This design was run with modified .lib files in place of the original ASAP7 PDK's. Gate delays, capacitances and power were changed (see the excerpt below), so these are not the results of the original ASAP7. The PDK's .lef, .gds and wire RC files are unchanged.

File: config.mk
export PLATFORM = asap7
export DESIGN_NAME = dcache_requester_flat
export DESIGN_NICKNAME = d
export VERILOG_FILES = /design/src/rtl/cpu_common_pkg.sv /design/src/rtl/dcache_intf.sv /design/src/rtl/dcache_requester.sv /design/src/flat_wrapper.sv
export SDC_FILE = /design/constraint.sdc
export NUM_CORES = 1
export LEC_CHECK = 0
export BC_NLDM_LIB_FILES = /design/modified/asap7sc7p5t_AO_RVT_FF_nldm_211120.lib /design/modified/asap7sc7p5t_INVBUF_RVT_FF_nldm_220122.lib /design/modified/asap7sc7p5t_OA_RVT_FF_nldm_211120.lib /design/modified/asap7sc7p5t_SIMPLE_RVT_FF_nldm_211120.lib /design/modified/asap7sc7p5t_SEQ_RVT_FF_nldm_220123.lib
export BUFFER_PORTS_ARGS = -buffer_cell BUFx2_ASAP7_75t_R
export CAP_MARGIN = 30
export CORE_MARGIN = 1.5
export CORE_UTILIZATION = 30
export CORNER = BC
export DETAILED_ROUTE_END_ITERATION = 16
export PLACE_DENSITY = 0.65
export SKIP_LAST_GASP = 1
export SLEW_MARGIN = 20
export SYNTH_ARGS = -nofsm -noshare
export SYNTH_HDL_FRONTEND = slang
export SYNTH_SLANG_ARGS = --single-unit
File: constraint.sdc
# times in ps, capacitances in fF
create_clock -name clk -period 140 [get_ports clk]
set_clock_uncertainty 15 [all_clocks]
set_input_delay 28 -clock clk [delete_from_list [all_inputs] [get_ports clk]]
set_output_delay 28 -clock clk [all_outputs]
set_load 0.5 [all_outputs]
File: src/rtl/cpu_common_pkg.sv
// Shared CPU types: memory operation codes, exception payload and the
// data-cache requester state encoding (exported for waveform/debug reuse).
package cpu_common;

    localparam int unsigned EXC_CAUSE_W = 5;
    localparam int unsigned EXC_TVAL_W  = 64;

    typedef enum logic [2:0] {
        MEM_LOAD  = 3'd0,
        MEM_STORE = 3'd1,
        MEM_LR    = 3'd2,
        MEM_SC    = 3'd3,
        MEM_AMO   = 3'd4
    } mem_op_t;

    typedef struct packed {
        logic                   valid;
        logic [EXC_CAUSE_W-1:0] cause;
        logic [EXC_TVAL_W-1:0]  tval;
    } exception_t;

    typedef enum logic [2:0] {
        IDLE  = 3'd0,
        REQ   = 3'd1,
        WAIT  = 3'd2,
        RESP  = 3'd3,
        NOTIF = 3'd4
    } dcache_req_state_e;

endpackage

File: src/rtl/dcache_intf.sv
// Core <-> data-cache channel: request, response (no backpressure) and
// SFENCE/SATP notification handshakes.
interface dcache_intf
    import cpu_common::*;
#(
    parameter int unsigned XLEN = 64
);
    logic            req_valid;
    logic            req_ready;
    logic [XLEN-1:0] req_address;
    logic [XLEN-1:0] req_value;
    mem_op_t         req_op;
    logic [1:0]      req_size;
    logic            req_unsigned;
    logic [6:0]      req_amo;
    logic            req_prv;
    logic            req_sum;
    logic            req_mxr;
    logic [XLEN-1:0] req_atp;

    logic            resp_valid;
    logic [XLEN-1:0] resp_value;
    exception_t      resp_exception;

    logic            notif_valid;
    logic            notif_reason;
    logic            notif_ready;

    modport user (
        output req_valid, req_address, req_value, req_op, req_size, req_unsigned,
               req_amo, req_prv, req_sum, req_mxr, req_atp,
        input  req_ready,
        input  resp_valid, resp_value, resp_exception,
        output notif_valid, notif_reason,
        input  notif_ready
    );

    modport provider (
        input  req_valid, req_address, req_value, req_op, req_size, req_unsigned,
               req_amo, req_prv, req_sum, req_mxr, req_atp,
        output req_ready,
        output resp_valid, resp_value, resp_exception,
        input  notif_valid, notif_reason,
        output notif_ready
    );

endinterface

File: src/rtl/dcache_requester.sv
// Pipeline-side initiator for the data cache: one operation in flight,
// response buffered until consumed, SFENCE/SATP notifications serialised.
module dcache_requester
    import cpu_common::*;
#(
    parameter int unsigned XLEN = 64
) (
    input  logic            clk,
    input  logic            rstn,
    input  logic            pipe_req_valid,
    output logic            pipe_req_ready,
    input  logic [XLEN-1:0] pipe_req_address,
    input  logic [XLEN-1:0] pipe_req_value,
    input  mem_op_t         pipe_req_op,
    input  logic [1:0]      pipe_req_size,
    input  logic            pipe_req_unsigned,
    input  logic [6:0]      pipe_req_amo,
    input  logic            csr_prv,
    input  logic            csr_sum,
    input  logic            csr_mxr,
    input  logic [XLEN-1:0] csr_atp,
    output logic            pipe_resp_valid,
    input  logic            pipe_resp_ready,
    output logic [XLEN-1:0] pipe_resp_value,
    output exception_t      pipe_resp_exception,
    input  logic            flush,
    input  logic            sfence_valid,
    input  logic            sfence_reason,
    output logic            sfence_ready,
    output logic            busy,
    dcache_intf.user        dcache
);

    dcache_req_state_e state_q, state_d;
    logic              req_valid_q, req_valid_d;
    logic              notif_valid_q, notif_valid_d;
    logic              notif_reason_q, notif_reason_d;
    logic              pipe_resp_valid_q, pipe_resp_valid_d;
    logic              sfence_ready_q, sfence_ready_d;
    logic              busy_q, busy_d;
    logic              drop_q, drop_d;
    logic [XLEN-1:0]   addr_q, addr_d;
    logic [XLEN-1:0]   value_q, value_d;
    mem_op_t           op_q, op_d;
    logic [1:0]        size_q, size_d;
    logic              unsigned_q, unsigned_d;
    logic [6:0]        amo_q, amo_d;
    logic              prv_q, prv_d;
    logic              sum_q, sum_d;
    logic              mxr_q, mxr_d;
    logic [XLEN-1:0]   atp_q, atp_d;
    logic [XLEN-1:0]   resp_value_q, resp_value_d;
    exception_t        resp_exc_q, resp_exc_d;
    logic              resp_take;

    assign pipe_req_ready = (state_q == IDLE) && !sfence_valid;
    // A response is only legal once the request has been (or is being) accepted.
    assign resp_take = dcache.resp_valid &&
                       ((state_q == WAIT) || ((state_q == REQ) && dcache.req_ready));

    always_comb begin
        state_d           = state_q;
        req_valid_d       = req_valid_q;
        notif_valid_d     = notif_valid_q;
        notif_reason_d    = notif_reason_q;
        pipe_resp_valid_d = pipe_resp_valid_q;
        sfence_ready_d    = 1'b0;
        drop_d            = drop_q;
        addr_d            = addr_q;
        value_d           = value_q;
        op_d              = op_q;
        size_d            = size_q;
        unsigned_d        = unsigned_q;
        amo_d             = amo_q;
        prv_d             = prv_q;
        sum_d             = sum_q;
        mxr_d             = mxr_q;
        atp_d             = atp_q;
        resp_value_d      = resp_value_q;
        resp_exc_d        = resp_exc_q;

        case (state_q)
            IDLE: begin
                // sfence_ready_q masks the notification that just completed.
                if (sfence_valid && !sfence_ready_q) begin
                    state_d        = NOTIF;
                    notif_valid_d  = 1'b1;
                    notif_reason_d = sfence_reason;
                end else if (pipe_req_valid && pipe_req_ready) begin
                    state_d     = REQ;
                    req_valid_d = 1'b1;
                    drop_d      = 1'b0;
                    addr_d      = pipe_req_address;
                    value_d     = pipe_req_value;
                    op_d        = pipe_req_op;
                    size_d      = pipe_req_size;
                    unsigned_d  = pipe_req_unsigned;
                    amo_d       = pipe_req_amo;
                    prv_d       = csr_prv;
                    sum_d       = csr_sum;
                    mxr_d       = csr_mxr;
                    atp_d       = csr_atp;
                end
            end
            REQ: begin
                if (flush) drop_d = 1'b1;
                if (dcache.req_ready) begin
                    req_valid_d = 1'b0;
                    state_d     = WAIT;
                end
            end
            WAIT: begin
                if (flush) drop_d = 1'b1;
            end
            RESP: begin
                if (pipe_resp_ready || flush) begin
                    pipe_resp_valid_d = 1'b0;
                    state_d           = IDLE;
                end
            end
            NOTIF: begin
                if (dcache.notif_ready) begin
                    notif_valid_d  = 1'b0;
                    sfence_ready_d = 1'b1;
                    state_d        = IDLE;
                end
            end
            default: state_d = IDLE;
        endcase

        // Flushed operations still complete on the cache side; only the result is discarded.
        if (resp_take) begin
            resp_value_d = dcache.resp_value;
            resp_exc_d   = dcache.resp_exception;
            if (drop_q || flush) begin
                state_d = IDLE;
                drop_d  = 1'b0;
            end else begin
                state_d           = RESP;
                pipe_resp_valid_d = 1'b1;
            end
        end

        busy_d = (state_d != IDLE);
    end

    always_ff @(posedge clk or negedge rstn) begin
        if (!rstn) begin
            state_q           <= IDLE;
            req_valid_q       <= 1'b0;
            notif_valid_q     <= 1'b0;
            notif_reason_q    <= 1'b0;
            pipe_resp_valid_q <= 1'b0;
            sfence_ready_q    <= 1'b0;
            busy_q            <= 1'b0;
            drop_q            <= 1'b0;
            addr_q            <= '0;
            value_q           <= '0;
            op_q              <= MEM_LOAD;
            size_q            <= '0;
            unsigned_q        <= 1'b0;
            amo_q             <= '0;
            prv_q             <= 1'b0;
            sum_q             <= 1'b0;
            mxr_q             <= 1'b0;
            atp_q             <= '0;
            resp_value_q      <= '0;
            resp_exc_q        <= '0;
        end else begin
            state_q           <= state_d;
            req_valid_q       <= req_valid_d;
            notif_valid_q     <= notif_valid_d;
            notif_reason_q    <= notif_reason_d;
            pipe_resp_valid_q <= pipe_resp_valid_d;
            sfence_ready_q    <= sfence_ready_d;
            busy_q            <= busy_d;
            drop_q            <= drop_d;
            addr_q            <= addr_d;
            value_q           <= value_d;
            op_q              <= op_d;
            size_q            <= size_d;
            unsigned_q        <= unsigned_d;
            amo_q             <= amo_d;
            prv_q             <= prv_d;
            sum_q             <= sum_d;
            mxr_q             <= mxr_d;
            atp_q             <= atp_d;
            resp_value_q      <= resp_value_d;
            resp_exc_q        <= resp_exc_d;
        end
    end

    assign dcache.req_valid    = req_valid_q;
    assign dcache.req_address  = addr_q;
    assign dcache.req_value    = value_q;
    assign dcache.req_op       = op_q;
    assign dcache.req_size     = size_q;
    assign dcache.req_unsigned = unsigned_q;
    assign dcache.req_amo      = amo_q;
    assign dcache.req_prv      = prv_q;
    assign dcache.req_sum      = sum_q;
    assign dcache.req_mxr      = mxr_q;
    assign dcache.req_atp      = atp_q;
    assign dcache.notif_valid  = notif_valid_q;
    assign dcache.notif_reason = notif_reason_q;

    assign pipe_resp_valid     = pipe_resp_valid_q;
    assign pipe_resp_value     = resp_value_q;
    assign pipe_resp_exception = resp_exc_q;
    assign sfence_ready        = sfence_ready_q;
    assign busy                = busy_q;

    // The cache has no response backpressure, so a response outside an access is a protocol bug.
    resp_only_when_expected: assert property (@(posedge clk) disable iff (!rstn)
        dcache.resp_valid |-> ((state_q == WAIT) || ((state_q == REQ) && dcache.req_ready)));

endmodule

File: src/flat_wrapper.sv
// flat-port wrapper written by rule: the top's interface ports become plain ports
module dcache_requester_flat import cpu_common::*;
#(
    parameter int unsigned XLEN = 64
)
  (clk, rstn, pipe_req_valid, pipe_req_ready, pipe_req_address, pipe_req_value, pipe_req_op, pipe_req_size, pipe_req_unsigned, pipe_req_amo, csr_prv, csr_sum, csr_mxr, csr_atp, pipe_resp_valid, pipe_resp_ready, pipe_resp_value, pipe_resp_exception, flush, sfence_valid, sfence_reason, sfence_ready, busy, dcache_req_valid, dcache_req_address, dcache_req_value, dcache_req_op, dcache_req_size, dcache_req_unsigned, dcache_req_amo, dcache_req_prv, dcache_req_sum, dcache_req_mxr, dcache_req_atp, dcache_req_ready, dcache_resp_valid, dcache_resp_value, dcache_resp_exception, dcache_notif_valid, dcache_notif_reason, dcache_notif_ready);
  dcache_intf #(.XLEN(XLEN)) dcache_i ();
  input  logic clk;
  input  logic rstn;
  input  logic pipe_req_valid;
  output logic pipe_req_ready;
  input  logic [XLEN-1:0] pipe_req_address;
  input  logic [XLEN-1:0] pipe_req_value;
  input  mem_op_t pipe_req_op;
  input  logic [1:0] pipe_req_size;
  input  logic pipe_req_unsigned;
  input  logic [6:0] pipe_req_amo;
  input  logic csr_prv;
  input  logic csr_sum;
  input  logic csr_mxr;
  input  logic [XLEN-1:0] csr_atp;
  output logic pipe_resp_valid;
  input  logic pipe_resp_ready;
  output logic [XLEN-1:0] pipe_resp_value;
  output exception_t pipe_resp_exception;
  input  logic flush;
  input  logic sfence_valid;
  input  logic sfence_reason;
  output logic sfence_ready;
  output logic busy;
  output wire logic [$bits(dcache_i.req_valid)-1:0] dcache_req_valid;
  output wire logic [$bits(dcache_i.req_address)-1:0] dcache_req_address;
  output wire logic [$bits(dcache_i.req_value)-1:0] dcache_req_value;
  output wire logic [$bits(dcache_i.req_op)-1:0] dcache_req_op;
  output wire logic [$bits(dcache_i.req_size)-1:0] dcache_req_size;
  output wire logic [$bits(dcache_i.req_unsigned)-1:0] dcache_req_unsigned;
  output wire logic [$bits(dcache_i.req_amo)-1:0] dcache_req_amo;
  output wire logic [$bits(dcache_i.req_prv)-1:0] dcache_req_prv;
  output wire logic [$bits(dcache_i.req_sum)-1:0] dcache_req_sum;
  output wire logic [$bits(dcache_i.req_mxr)-1:0] dcache_req_mxr;
  output wire logic [$bits(dcache_i.req_atp)-1:0] dcache_req_atp;
  input wire logic [$bits(dcache_i.req_ready)-1:0] dcache_req_ready;
  input wire logic [$bits(dcache_i.resp_valid)-1:0] dcache_resp_valid;
  input wire logic [$bits(dcache_i.resp_value)-1:0] dcache_resp_value;
  input wire logic [$bits(dcache_i.resp_exception)-1:0] dcache_resp_exception;
  output wire logic [$bits(dcache_i.notif_valid)-1:0] dcache_notif_valid;
  output wire logic [$bits(dcache_i.notif_reason)-1:0] dcache_notif_reason;
  input wire logic [$bits(dcache_i.notif_ready)-1:0] dcache_notif_ready;
  assign dcache_req_valid = dcache_i.req_valid;
  assign dcache_req_address = dcache_i.req_address;
  assign dcache_req_value = dcache_i.req_value;
  assign dcache_req_op = dcache_i.req_op;
  assign dcache_req_size = dcache_i.req_size;
  assign dcache_req_unsigned = dcache_i.req_unsigned;
  assign dcache_req_amo = dcache_i.req_amo;
  assign dcache_req_prv = dcache_i.req_prv;
  assign dcache_req_sum = dcache_i.req_sum;
  assign dcache_req_mxr = dcache_i.req_mxr;
  assign dcache_req_atp = dcache_i.req_atp;
  assign dcache_i.req_ready = dcache_req_ready;
  assign dcache_i.resp_valid = dcache_resp_valid;
  assign dcache_i.resp_value = dcache_resp_value;
  assign dcache_i.resp_exception = dcache_resp_exception;
  assign dcache_notif_valid = dcache_i.notif_valid;
  assign dcache_notif_reason = dcache_i.notif_reason;
  assign dcache_i.notif_ready = dcache_notif_ready;
  dcache_requester #(.XLEN(XLEN)) u_core (.clk(clk), .rstn(rstn), .pipe_req_valid(pipe_req_valid), .pipe_req_ready(pipe_req_ready), .pipe_req_address(pipe_req_address), .pipe_req_value(pipe_req_value), .pipe_req_op(pipe_req_op), .pipe_req_size(pipe_req_size), .pipe_req_unsigned(pipe_req_unsigned), .pipe_req_amo(pipe_req_amo), .csr_prv(csr_prv), .csr_sum(csr_sum), .csr_mxr(csr_mxr), .csr_atp(csr_atp), .pipe_resp_valid(pipe_resp_valid), .pipe_resp_ready(pipe_resp_ready), .pipe_resp_value(pipe_resp_value), .pipe_resp_exception(pipe_resp_exception), .flush(flush), .sfence_valid(sfence_valid), .sfence_reason(sfence_reason), .sfence_ready(sfence_ready), .busy(busy), .dcache(dcache_i));
endmodule
File: asap7_excerpts/config.mk
# Excerpt of asap7/config.mk
# A value set with ?= is a default, which the design's own settings replace.
export DONT_USE_CELLS          = *x1p*_ASAP7* *xp*_ASAP7*
export DONT_USE_CELLS          += SDF* ICG*
export PLACE_DENSITY ?= 0.60
export MIN_ROUTING_LAYER       ?= M2
export MIN_CLK_ROUTING_LAYER   ?= M4
export MAX_ROUTING_LAYER       ?= M7
File: asap7_excerpts/tech.lef
# Excerpt of asap7/lef/asap7_tech_1x_201209.lef
LAYER M2
  TYPE ROUTING ;
  DIRECTION HORIZONTAL ;
  WIDTH 0.018 ;
  PITCH 0.045 0.036 ;
END M2
LAYER M3
  TYPE ROUTING ;
  DIRECTION VERTICAL ;
  PITCH 0.036 ;
  WIDTH 0.018 ;
END M3
LAYER M4
  TYPE ROUTING ;
  DIRECTION HORIZONTAL ;
  PITCH 0.048 ;
  WIDTH 0.024 ;
END M4
LAYER M5
  TYPE ROUTING ;
  DIRECTION VERTICAL ;
  PITCH 0.048 ;
  WIDTH 0.024 ;
END M5
LAYER M6
  TYPE ROUTING ;
  DIRECTION HORIZONTAL ;
  PITCH 0.064 ;
  WIDTH 0.032 ;
END M6
LAYER M7
  TYPE ROUTING ;
  DIRECTION VERTICAL ;
  PITCH 0.064 ;
  WIDTH 0.032 ;
  TYPE ROUTING ;
  DIRECTION VERTICAL ;
END M7
# Excerpt of asap7/lef/asap7sc7p5t_28_R_1x_220121a.lef
SITE asap7sc7p5t
  CLASS CORE ;
  SIZE 0.054 BY 0.270 ;
END asap7sc7p5t
File: asap7_excerpts/setRC.tcl
# Excerpt of asap7/setRC.tcl
# kohm/um and fF/um, for estimates until the routed wires are extracted.
set_layer_rc -layer M2 -resistance 4.62311E-02 -capacitance 1.84542E-01
set_layer_rc -layer M3 -resistance 3.63251E-02 -capacitance 1.53955E-01
set_layer_rc -layer M4 -resistance 2.03083E-02 -capacitance 1.89434E-01
set_layer_rc -layer M5 -resistance 1.93005E-02 -capacitance 1.71593E-01
set_layer_rc -layer M6 -resistance 1.18619E-02 -capacitance 1.76146E-01
set_layer_rc -layer M7 -resistance 1.25311E-02 -capacitance 1.47030E-01
set_wire_rc -signal -resistance 3.23151E-02 -capacitance 1.73323E-01
set_wire_rc -clock -resistance 5.13971E-02 -capacitance 1.44549E-01
File: asap7_excerpts/modified/cells.lib
/* Modified .lib (not the original ASAP7 values) */
/* An excerpt, not the whole library; the values are the modified ones that the flow read. Cells:
   for some kinds of gate, the type with the most instances after synthesis. Some cells of the worst
   setup path after layout are included. Some of that path's arcs have their delay table, with only
   the index points near the path's slews and loads. Of an arc's conditions, only those that set its
   delay on the path are kept. Further tables are examples, with their first few index points only.
   All files have the units and conditions of the first. Other cells, attributes and tables are
   omitted. */
/* /design/modified/asap7sc7p5t_AO_RVT_FF_nldm_211120.lib (modified) */
library (asap7sc7p5t_AO_RVT_FF_nldm_211120) {
  delay_model : table_lookup;
  capacitive_load_unit (1,ff);
  leakage_power_unit : "1pW";
  time_unit : "1ps";
  voltage_unit : "1V";
  nom_voltage : 0.77;
  lu_table_template (delay_template_7x7_x1) {
    variable_1 : input_net_transition;
    variable_2 : total_output_net_capacitance;
  }
  power_lut_template (power_template_7x7_x1) {
    variable_1 : input_transition_time;
    variable_2 : total_output_net_capacitance;
  }
  cell (AO211x2_ASAP7_75t_R) {
    area : 0.23328;
    pin (Y) {
      direction : output;
      function : "(A1 * A2) + (B) + (C)";
      max_capacitance : 92.16;
      timing () {
        related_pin : "A2";
        timing_sense : positive_unate;
        timing_type : combinational;
        cell_rise (delay_template_7x7_x1) {
          index_1 ("5, 10");
          index_2 ("1.44, 2.88");
          values ( \
            "19.6569, 22.2998", \
            "20.5704, 23.2203" \
          );
        }
      }
    }
    pin (A1) {
      direction : input;
      capacitance : 0.809222;
    }
    pin (A2) {
      direction : input;
      capacitance : 0.766814;
    }
    pin (B) {
      direction : input;
      capacitance : 0.732065;
    }
    pin (C) {
      direction : input;
      capacitance : 0.764693;
    }
  }
  cell (AO21x1_ASAP7_75t_R) {
    area : 0.08748;
    leakage_power () {
      value : 50.8494;
    }
    pin (Y) {
      direction : output;
      function : "(A1 * A2) + (B)";
      max_capacitance : 46.08;
      internal_power () {
        related_pin : "B";
        when : "(!A1 * !A2)";
        rise_power (power_template_7x7_x1) {
          index_1 ("5, 10, 20");
          index_2 ("0.72, 1.44");
          values ( \
            "0.0772291, 0.0808623", \
            "0.0735208, 0.0765105", \
            "0.0713496, 0.0740596" \
          );
        }
      }
    }
    pin (A1) {
      direction : input;
      capacitance : 0.502206;
    }
    pin (A2) {
      direction : input;
      capacitance : 0.51368;
    }
    pin (B) {
      direction : input;
      capacitance : 0.513915;
    }
  }
}
/* /design/modified/asap7sc7p5t_INVBUF_RVT_FF_nldm_220122.lib (modified) */
library (asap7sc7p5t_INVBUF_RVT_FF_nldm_211120) {
  lu_table_template (delay_template_7x7_x1) {
    variable_1 : input_net_transition;
    variable_2 : total_output_net_capacitance;
  }
  cell (BUFx3_ASAP7_75t_R) {
    area : 0.08748;
    leakage_power () {
      value : 65.2325;
    }
    pin (Y) {
      direction : output;
      function : "A";
      max_capacitance : 92.16;
      timing () {
        related_pin : "A";
        timing_sense : positive_unate;
        timing_type : combinational;
        cell_rise (delay_template_7x7_x1) {
          index_1 ("10, 20");
          index_2 ("1.44, 2.88, 5.76");
          values ( \
            "9.05818, 10.1965, 12.1884", \
            "10.9196, 12.0716, 14.0721" \
          );
        }
      }
    }
    pin (A) {
      direction : input;
      capacitance : 0.79754;
    }
  }
  cell (INVx1_ASAP7_75t_R) {
    area : 0.04374;
    leakage_power () {
      value : 12.7203;
    }
    pin (Y) {
      direction : output;
      function : "!A";
      max_capacitance : 46.08;
    }
    pin (A) {
      direction : input;
      capacitance : 0.587996;
    }
  }
  cell (INVx5_ASAP7_75t_R) {
    area : 0.10206;
    pin (Y) {
      direction : output;
      function : "!A";
      max_capacitance : 184.32;
      timing () {
        related_pin : "A";
        timing_sense : negative_unate;
        timing_type : combinational;
        cell_fall (delay_template_7x7_x1) {
          index_1 ("5, 10");
          index_2 ("2.88, 5.76");
          values ( \
            "3.82371, 5.08434", \
            "4.71057, 6.31701" \
          );
        }
      }
    }
    pin (A) {
      direction : input;
      capacitance : 2.77644;
    }
  }
}
/* /design/modified/asap7sc7p5t_OA_RVT_FF_nldm_211120.lib (modified) */
library (asap7sc7p5t_OA_RVT_FF_nldm_211120) {
  lu_table_template (delay_template_7x7_x1) {
    variable_1 : input_net_transition;
    variable_2 : total_output_net_capacitance;
  }
  cell (OA21x2_ASAP7_75t_R) {
    area : 0.10206;
    leakage_power () {
      value : 61.5644;
    }
    pin (Y) {
      direction : output;
      function : "(A1 * B) + (A2 * B)";
      max_capacitance : 92.16;
      timing () {
        related_pin : "B";
        timing_sense : positive_unate;
        timing_type : combinational;
        when : "(A1 * !A2)";
        cell_rise (delay_template_7x7_x1) {
          index_1 ("5, 10");
          index_2 ("1.44, 2.88, 5.76");
          values ( \
            "17.6805, 20.4609, 25.2337", \
            "18.6812, 21.4599, 26.233" \
          );
        }
      }
    }
    pin (A1) {
      direction : input;
      capacitance : 0.704927;
    }
    pin (A2) {
      direction : input;
      capacitance : 0.739279;
    }
    pin (B) {
      direction : input;
      capacitance : 0.725406;
    }
  }
}
/* /design/modified/asap7sc7p5t_SIMPLE_RVT_FF_nldm_211120.lib (modified) */
library (asap7sc7p5t_SIMPLE_RVT_FF_nldm_250407) {
  lu_table_template (delay_template_7x7) {
    variable_1 : input_net_transition;
    variable_2 : total_output_net_capacitance;
  }
  power_lut_template (power_template_7x7) {
    variable_1 : input_transition_time;
    variable_2 : total_output_net_capacitance;
  }
  cell (AND2x2_ASAP7_75t_R) {
    area : 0.08748;
    cell_leakage_power : 42.0392;
    leakage_power () {
      value : 42.0392;
    }
    pin (Y) {
      direction : output;
      function : "(A * B)";
      max_capacitance : 92.16;
      timing () {
        related_pin : "A";
        timing_sense : positive_unate;
        timing_type : combinational;
        cell_rise (delay_template_7x7) {
          index_1 ("5, 10");
          index_2 ("1.44, 2.88, 5.76");
          values ( \
            "9.96866, 11.6756, 14.6201", \
            "10.634, 12.3393, 15.2799" \
          );
        }
      }
    }
    pin (A) {
      direction : input;
      capacitance : 0.537251;
    }
    pin (B) {
      direction : input;
      capacitance : 0.54816;
    }
  }
  cell (NAND2x1_ASAP7_75t_R) {
    area : 0.08748;
    cell_leakage_power : 33.5905;
    leakage_power () {
      value : 33.5905;
    }
    pin (Y) {
      direction : output;
      function : "(!A) + (!B)";
      max_capacitance : 46.08;
    }
    pin (A) {
      direction : input;
      capacitance : 1.12214;
    }
    pin (B) {
      direction : input;
      capacitance : 1.12377;
    }
  }
  cell (NAND2x2_ASAP7_75t_R) {
    area : 0.1458;
    pin (Y) {
      direction : output;
      function : "(!A) + (!B)";
      max_capacitance : 92.16;
      timing () {
        related_pin : "B";
        timing_sense : negative_unate;
        timing_type : combinational;
        cell_rise (delay_template_7x7) {
          index_1 ("5, 10");
          index_2 ("2.88, 5.76, 11.52");
          values ( \
            "7.68267, 11.3141, 18.3527", \
            "9.13813, 12.7869, 19.8724" \
          );
        }
      }
    }
    pin (A) {
      direction : input;
      capacitance : 2.18305;
    }
    pin (B) {
      direction : input;
      capacitance : 2.31063;
    }
  }
  cell (NOR2x1_ASAP7_75t_R) {
    area : 0.08748;
    cell_leakage_power : 28.4412;
    leakage_power () {
      value : 28.4412;
    }
    pin (Y) {
      direction : output;
      function : "(!A * !B)";
      max_capacitance : 46.08;
      timing () {
        related_pin : "A";
        timing_sense : negative_unate;
        timing_type : combinational;
        cell_rise (delay_template_7x7) {
          index_1 ("5, 10");
          index_2 ("0.72, 1.44, 2.88");
          values ( \
            "7.07036, 9.03887, 12.889", \
            "8.34035, 10.3717, 14.2411" \
          );
        }
      }
      internal_power () {
        related_pin : "B";
        rise_power (power_template_7x7) {
          index_1 ("5, 10");
          index_2 ("0.72, 1.44");
          values ( \
            "0.442911, 0.453146", \
            "0.43153, 0.440019" \
          );
        }
      }
    }
    pin (A) {
      direction : input;
      capacitance : 0.947813;
    }
    pin (B) {
      direction : input;
      capacitance : 0.960645;
    }
  }
  cell (OR2x2_ASAP7_75t_R) {
    area : 0.08748;
    cell_leakage_power : 37.3796;
    leakage_power () {
      value : 37.3796;
    }
    pin (Y) {
      direction : output;
      function : "(A) + (B)";
      max_capacitance : 92.16;
      timing () {
        related_pin : "A";
        timing_sense : positive_unate;
        timing_type : combinational;
        cell_rise (delay_template_7x7) {
          index_1 ("5, 10, 20");
          index_2 ("1.44, 2.88, 5.76");
          values ( \
            "9.14157, 10.649, 13.3063", \
            "10.1404, 11.6439, 14.3062", \
            "12.023, 13.5264, 16.1816" \
          );
        }
      }
    }
    pin (A) {
      direction : input;
      capacitance : 0.57986;
    }
    pin (B) {
      direction : input;
      capacitance : 0.577762;
    }
  }
  cell (TIEHIx1_ASAP7_75t_R) {
    area : 0.04374;
    cell_leakage_power : 0.406478;
    leakage_power () {
      value : 0.406478;
    }
    pin (H) {
      direction : output;
      function : "1";
    }
  }
}
/* /design/modified/asap7sc7p5t_SEQ_RVT_FF_nldm_220123.lib (modified) */
library (asap7sc7p5t_SEQ_RVT_FF_nldm_220123) {
  lu_table_template (delay_template_7x7) {
    variable_1 : input_net_transition;
    variable_2 : total_output_net_capacitance;
  }
  power_lut_template (passive_power_template_7x1) {
    variable_1 : input_transition_time;
  }
  cell (DFFASRHQNx1_ASAP7_75t_R) {
    area : 0.37908;
    leakage_power () {
      value : 112.496;
    }
    pin (QN) {
      direction : output;
      function : "IQN";
      max_capacitance : 46.08;
      timing () {
        related_pin : "CLK";
        timing_sense : non_unate;
        timing_type : rising_edge;
        cell_rise (delay_template_7x7) {
          index_1 ("10, 20, 40");
          index_2 ("1.44, 2.88, 5.76");
          values ( \
            "28.1407, 32.0484, 38.5313", \
            "29.9552, 33.8625, 40.3475", \
            "32.5861, 36.4945, 42.979" \
          );
        }
      }
    }
    pin (CLK) {
      direction : input;
      capacitance : 0.558499;
      internal_power () {
        when : "(!D * !RESETN * !SETN * !QN)";
        rise_power (passive_power_template_7x1) {
          index_1 ("5, 10");
          values ( \
            "0.244185, 0.240652" \
          );
        }
      }
    }
    pin (D) {
      direction : input;
      capacitance : 0.692006;
    }
    pin (RESETN) {
      direction : input;
      capacitance : 0.891229;
    }
    pin (SETN) {
      direction : input;
      capacitance : 1.29255;
    }
    ff (IQN,IQNN) {
      clear : "!SETN";
      clocked_on : "CLK";
      next_state : "!D";
      preset : "!RESETN";
    }
  }
}
Results with the modified .lib:
# Use of the excerpt's cells after synthesis

Cells by type:

| library cell     | count | total area (µm²) |
|---|---|---|
| INVx1            | 354   | 15.484 |
| DFFASRHQNx1      | 352   | 133.436 |
| AO21x1           | 215   | 18.808 |
| NOR2x1           | 209   | 18.283 |
| OA21x2           | 136   | 13.880 |
| AO211x2          | 135   | 31.493 |
| BUFx3            | 49    | 4.287 |
| AND2x2           | 3     | 0.262 |
| NAND2x1          | 3     | 0.262 |
| NAND2x2          | 2     | 0.292 |
| OR2x2            | 2     | 0.175 |
| TIEHIx1          | 1     | 0.044 |
| other types (14) | 76    | 7.727 |
| all cells        | 1,537 | 244.434 |

# Slew, load and delay along the final worst setup path

Extracted parasitics: loads include the wires, and delays are computed at the effective capacitance, not at the whole load.

Path kind: flip-flop to flip-flop
Launch clock arrival: 51.8 ps

Arcs:

| library cell | pins      | edges        | input wire delay (ps) | slew at the input (ps) | fanout | load capacitance (fF) | cell delay (ps) |
|---|---|---|---|---|---|---|---|
| DFFASRHQNx1  | CLK to QN | rise to rise | 0.0                   | 13.1                   | 2      | 1.89                  | 29.9 |
| BUFx3        | A to Y    | rise to rise | 0.2                   | 14.5                   | 1      | 2.89                  | 10.9 |
| INVx5        | A to Y    | rise to fall | 0.3                   | 6.5                    | 2      | 2.27                  | 3.8 |
| BUFx6f       | A to Y    | fall to fall | 0.2                   | 3.9                    | 2      | 3.33                  | 7.9 |
| NAND2x2      | B to Y    | fall to rise | 0.2                   | 4.3                    | 2      | 2.91                  | 7.5 |
| BUFx6f       | A to Y    | rise to rise | 0.2                   | 12.7                   | 4      | 12.54                 | 12.4 |
| BUFx12f      | A to Y    | rise to rise | 0.7                   | 11.7                   | 7      | 21.63                 | 9.7 |
| BUFx12f      | A to Y    | rise to rise | 6.7                   | 24.4                   | 7      | 7.66                  | 11.4 |
| BUFx6f       | A to Y    | rise to rise | 1.2                   | 7.3                    | 3      | 3.52                  | 8.4 |
| AO211x2      | A2 to Y   | rise to rise | 0.1                   | 4.9                    | 1      | 1.60                  | 19.8 |
| OA21x2       | B to Y    | rise to rise | 0.3                   | 9.7                    | 1      | 1.22                  | 18.2 |

Data arrival time: 201.8 ps
Data required time: 163.7 ps
Slack: -38.1 ps

Results with the modified .lib:
==> flow_metrics.tcl <==
set metrics [dict create \
    synth_cell_types 26 \
    cts_sinks 352 \
    drtIter0Drc 556 \
    hold-path-cell-count 5 \
    area_growth_pct 97.4 \
    routed_wl_um 11500 \
    clk_latency_ps 52 \
    end_kind "flip-flop" \
    crit_path_start_kind "flip-flop" \
    die_h_um 31.5 \
    fin_nets 4495 \
    worstHoldEndpoint "u_core.pipe_resp_exception[43]" \
    fin_ws_ps -38.1 \
    cts_tree "built" \
    io_pins 701 \
    synth-main-ff-cell "DFFASRHQNx1" \
    async_flop_share_pct 100 \
    violations "setup timing" \
    grt_pass1_wl_um 13200 \
    initial_core_util_pct 30.2 \
    grt_use_total_pct 10.5 \
    ys_ff_latch 352 \
    drive_above_1_share_pct 72.5 \
    cts_buffers 18 \
    wl_m3_um 5790 \
    ys_seq_area_share_pct 54.6 \
    core_area_um2 808 \
    path_clk_slew_ps 14 \
    grt_max_degree 79 \
    rr_worst_depth 10 \
    finalHoldViolCount 0 \
    hold_class "in2reg" \
    rr_startpoint "u_core.state_q[1]" \
    fin_crit_sh_pct 127 \
    fin_crit_ps 178 \
    dp_hpwl_um 5830 \
    setup.worst_path.class "reg2reg" \
    total_leakage_power_nw 150 \
    slew_headroom_pct 59.0 \
    r2r_end "u_core.pipe_resp_exception[63]" \
    mostFrequentLayoutCells "1550 x BUFx2, 606 x BUFx3, 352 x DFFASRHQNx1, 352 x TIEHIx1, 215 x AO21x1" \
    num_rows 105 \
    worstPathMaxFanout 7 \
    cap_violations 0 \
    antenna_left 0 \
    clockBufferDepth 3 \
    worstMarginPinSlew_ps 131 \
    die_w_um 31.5 \
    setup_viol 473 \
    yosysWarnings 1 \
    maxSlewViolCount 0 \
    routed-via-count 28400 \
    worstHoldStart "dcache_resp_exception[43]" \
    finish.utilization_pct 59.7 \
    grt_setup_unrepaired "true" \
    drc 0 \
    firstDrtPassIters 5 \
    drt-m2-wl_um 3290 \
    status "complete, but fails checks" \
    syn_area_per_cell_um2 0.159 \
    syn-instance-count 1537 \
    regToRegSetupSlack_ps -38 \
    htree_num_levels 1 \
    final_common_cell "BUFx2" \
    p_per_area_mw_per_mm2 49400 \
    vias_per_cell 6.42 \
    gp_congestion 0.600 \
    m4WireLength_um 1840 \
    die_area_um2 995 \
    wl_per_cell_um 2.60 \
    max_freq_mhz 5620 \
    synth_area_um2 244 \
    place_ws_ps -17.1 \
    arrival_ps 202 \
    grt_overflow_total 0 \
    diodes 0 \
    io_buffer_count 700 \
    first_global_vias 22200 \
    peakVddDrop_mv 16.8 \
    crit_required_ps 164 \
    cts_root_buffer "BUFx8" \
]
## layout make-up
| type | count | area [um2] |
|---|---|---|
| Clock buffer | 19 | 5.66 |
| Clock inverter | 13 | 0.919 |
| Fill cell | 2595 | 326 |
| Inverter | 355 | 18.0 |
| Multi-Input combinational cell | 721 | 96.8 |
| Sequential cell | 352 | 133 |
| Tap cell | 263 | 7.67 |
| Tie cell | 352 | 15.4 |
| Timing Repair Buffer | 2343 | 205 |
## synth_stat cells, drive strengths merged, types with 2 or more instances
cell	n	area, um2
INV	355	15.6
DFFASRHQN	352	133
AO21	215	18.8
NOR2	209	18.3
OA21	136	13.9
AO211	135	31.5
BUF	108	9.93
NAND2	5	0.554
AOI21	4	0.467
AND2	3	0.262
AND4	2	0.204
AND5	2	0.408
AO221	2	0.292
OAI21	2	0.233
OR2	2	0.175
OR3	2	0.190
## report_power, final
group | internal [mW] | switching [mW] | total (mW)
clock | 1.03 | 1.48 | 2.51
sequential | 4.86 | 1.28 | 6.14
combinational | 8.40 | 6.76 | 15.2
total | 14.3 | 9.52 | 23.8
## logic make-up after synthesis
logic type      share of synthesized area [%]
compound gates                           26.7
buf+inv                                  10.4
flops                                    54.6
other cells                            0.0179
simple gates                             8.25
## how the worst max path moves through the flow
stage / slack, ps / depth (start not counted) / to / startpoint
after global placement: -15 / 8 / u_core.dcache.req_atp[10] / sfence_valid
final: -38 / 10 / u_core.pipe_resp_exception[63] / u_core.state_q[1]
after global routing: -40 / 10 / u_core.pipe_resp_exception[63] / u_core.state_q[1]
after detailed placement: -17 / 8 / u_core.dcache.req_value[44] / sfence_valid
after CTS: -36 / 4 / pipe_req_ready / u_core.state_q[1]
after floorplan: -3 / 7 / u_core.pipe_resp_value[41] / u_core.state_q[1]
## sequential cells by signal (all words and copies together), names as in the netlist, 2 cells and up
signal and flops:
u_core.dcache.req_amo 7, u_core.dcache.req_atp 64, u_core.dcache.req_op 3, u_core.pipe_resp_exception 70, u_core.state_q 3, u_core.dcache.req_value 64, u_core.pipe_resp_value 64, u_core.dcache.req_address 64
u_core.dcache.req_size 2
## routing by layer
metal	GRT usage (%)	vias up	part of all wire [%]
M1	-	9666	-
M2	21.8	15000	29
M3	21.6	3216	50
M4	5.35	509	16
M5	2.49	8	4.7
M6	0	4	0.044
M7	0	-	0.070
## timing repair
item | in CTS | in global routing
hold endpoints to repair | 633 | 331
setup buffers | 164 | 154
cloned | 64 | 7
pin swaps | 38 | 28
endpoints found under the setup margin | 605 | 679
resized for setup | 793 | 205
hold buffers | 625 | 532
## critical path, stage by stage, from the launching register on
cell,delay [ps]
DFFASRHQNx1,30
BUFx3,11
INVx5,4
BUFx6f,8
NAND2x2,7
BUFx6f,12
BUFx12f,10
BUFx12f,11
BUFx6f,8
AO211x2,20
OA21x2,18
## stage by stage
step	setup TNS [ps]	std cells	power [mW]	cell area (um2)	hold slack [ps]
detailed placement	-3743	2859	14.4	323	13.4
global route	-11634	4418	24.4	482	-3.29
finish	-9152	4418	23.8	482	0.826
CTS	-10663	3742	21.3	427	-19.5
global placement	-3447	2859	14.4	323	13.6
floorplan	-245	1888	11.0	260	1.67
Note: power is estimated with default switching activity, not from simulation.
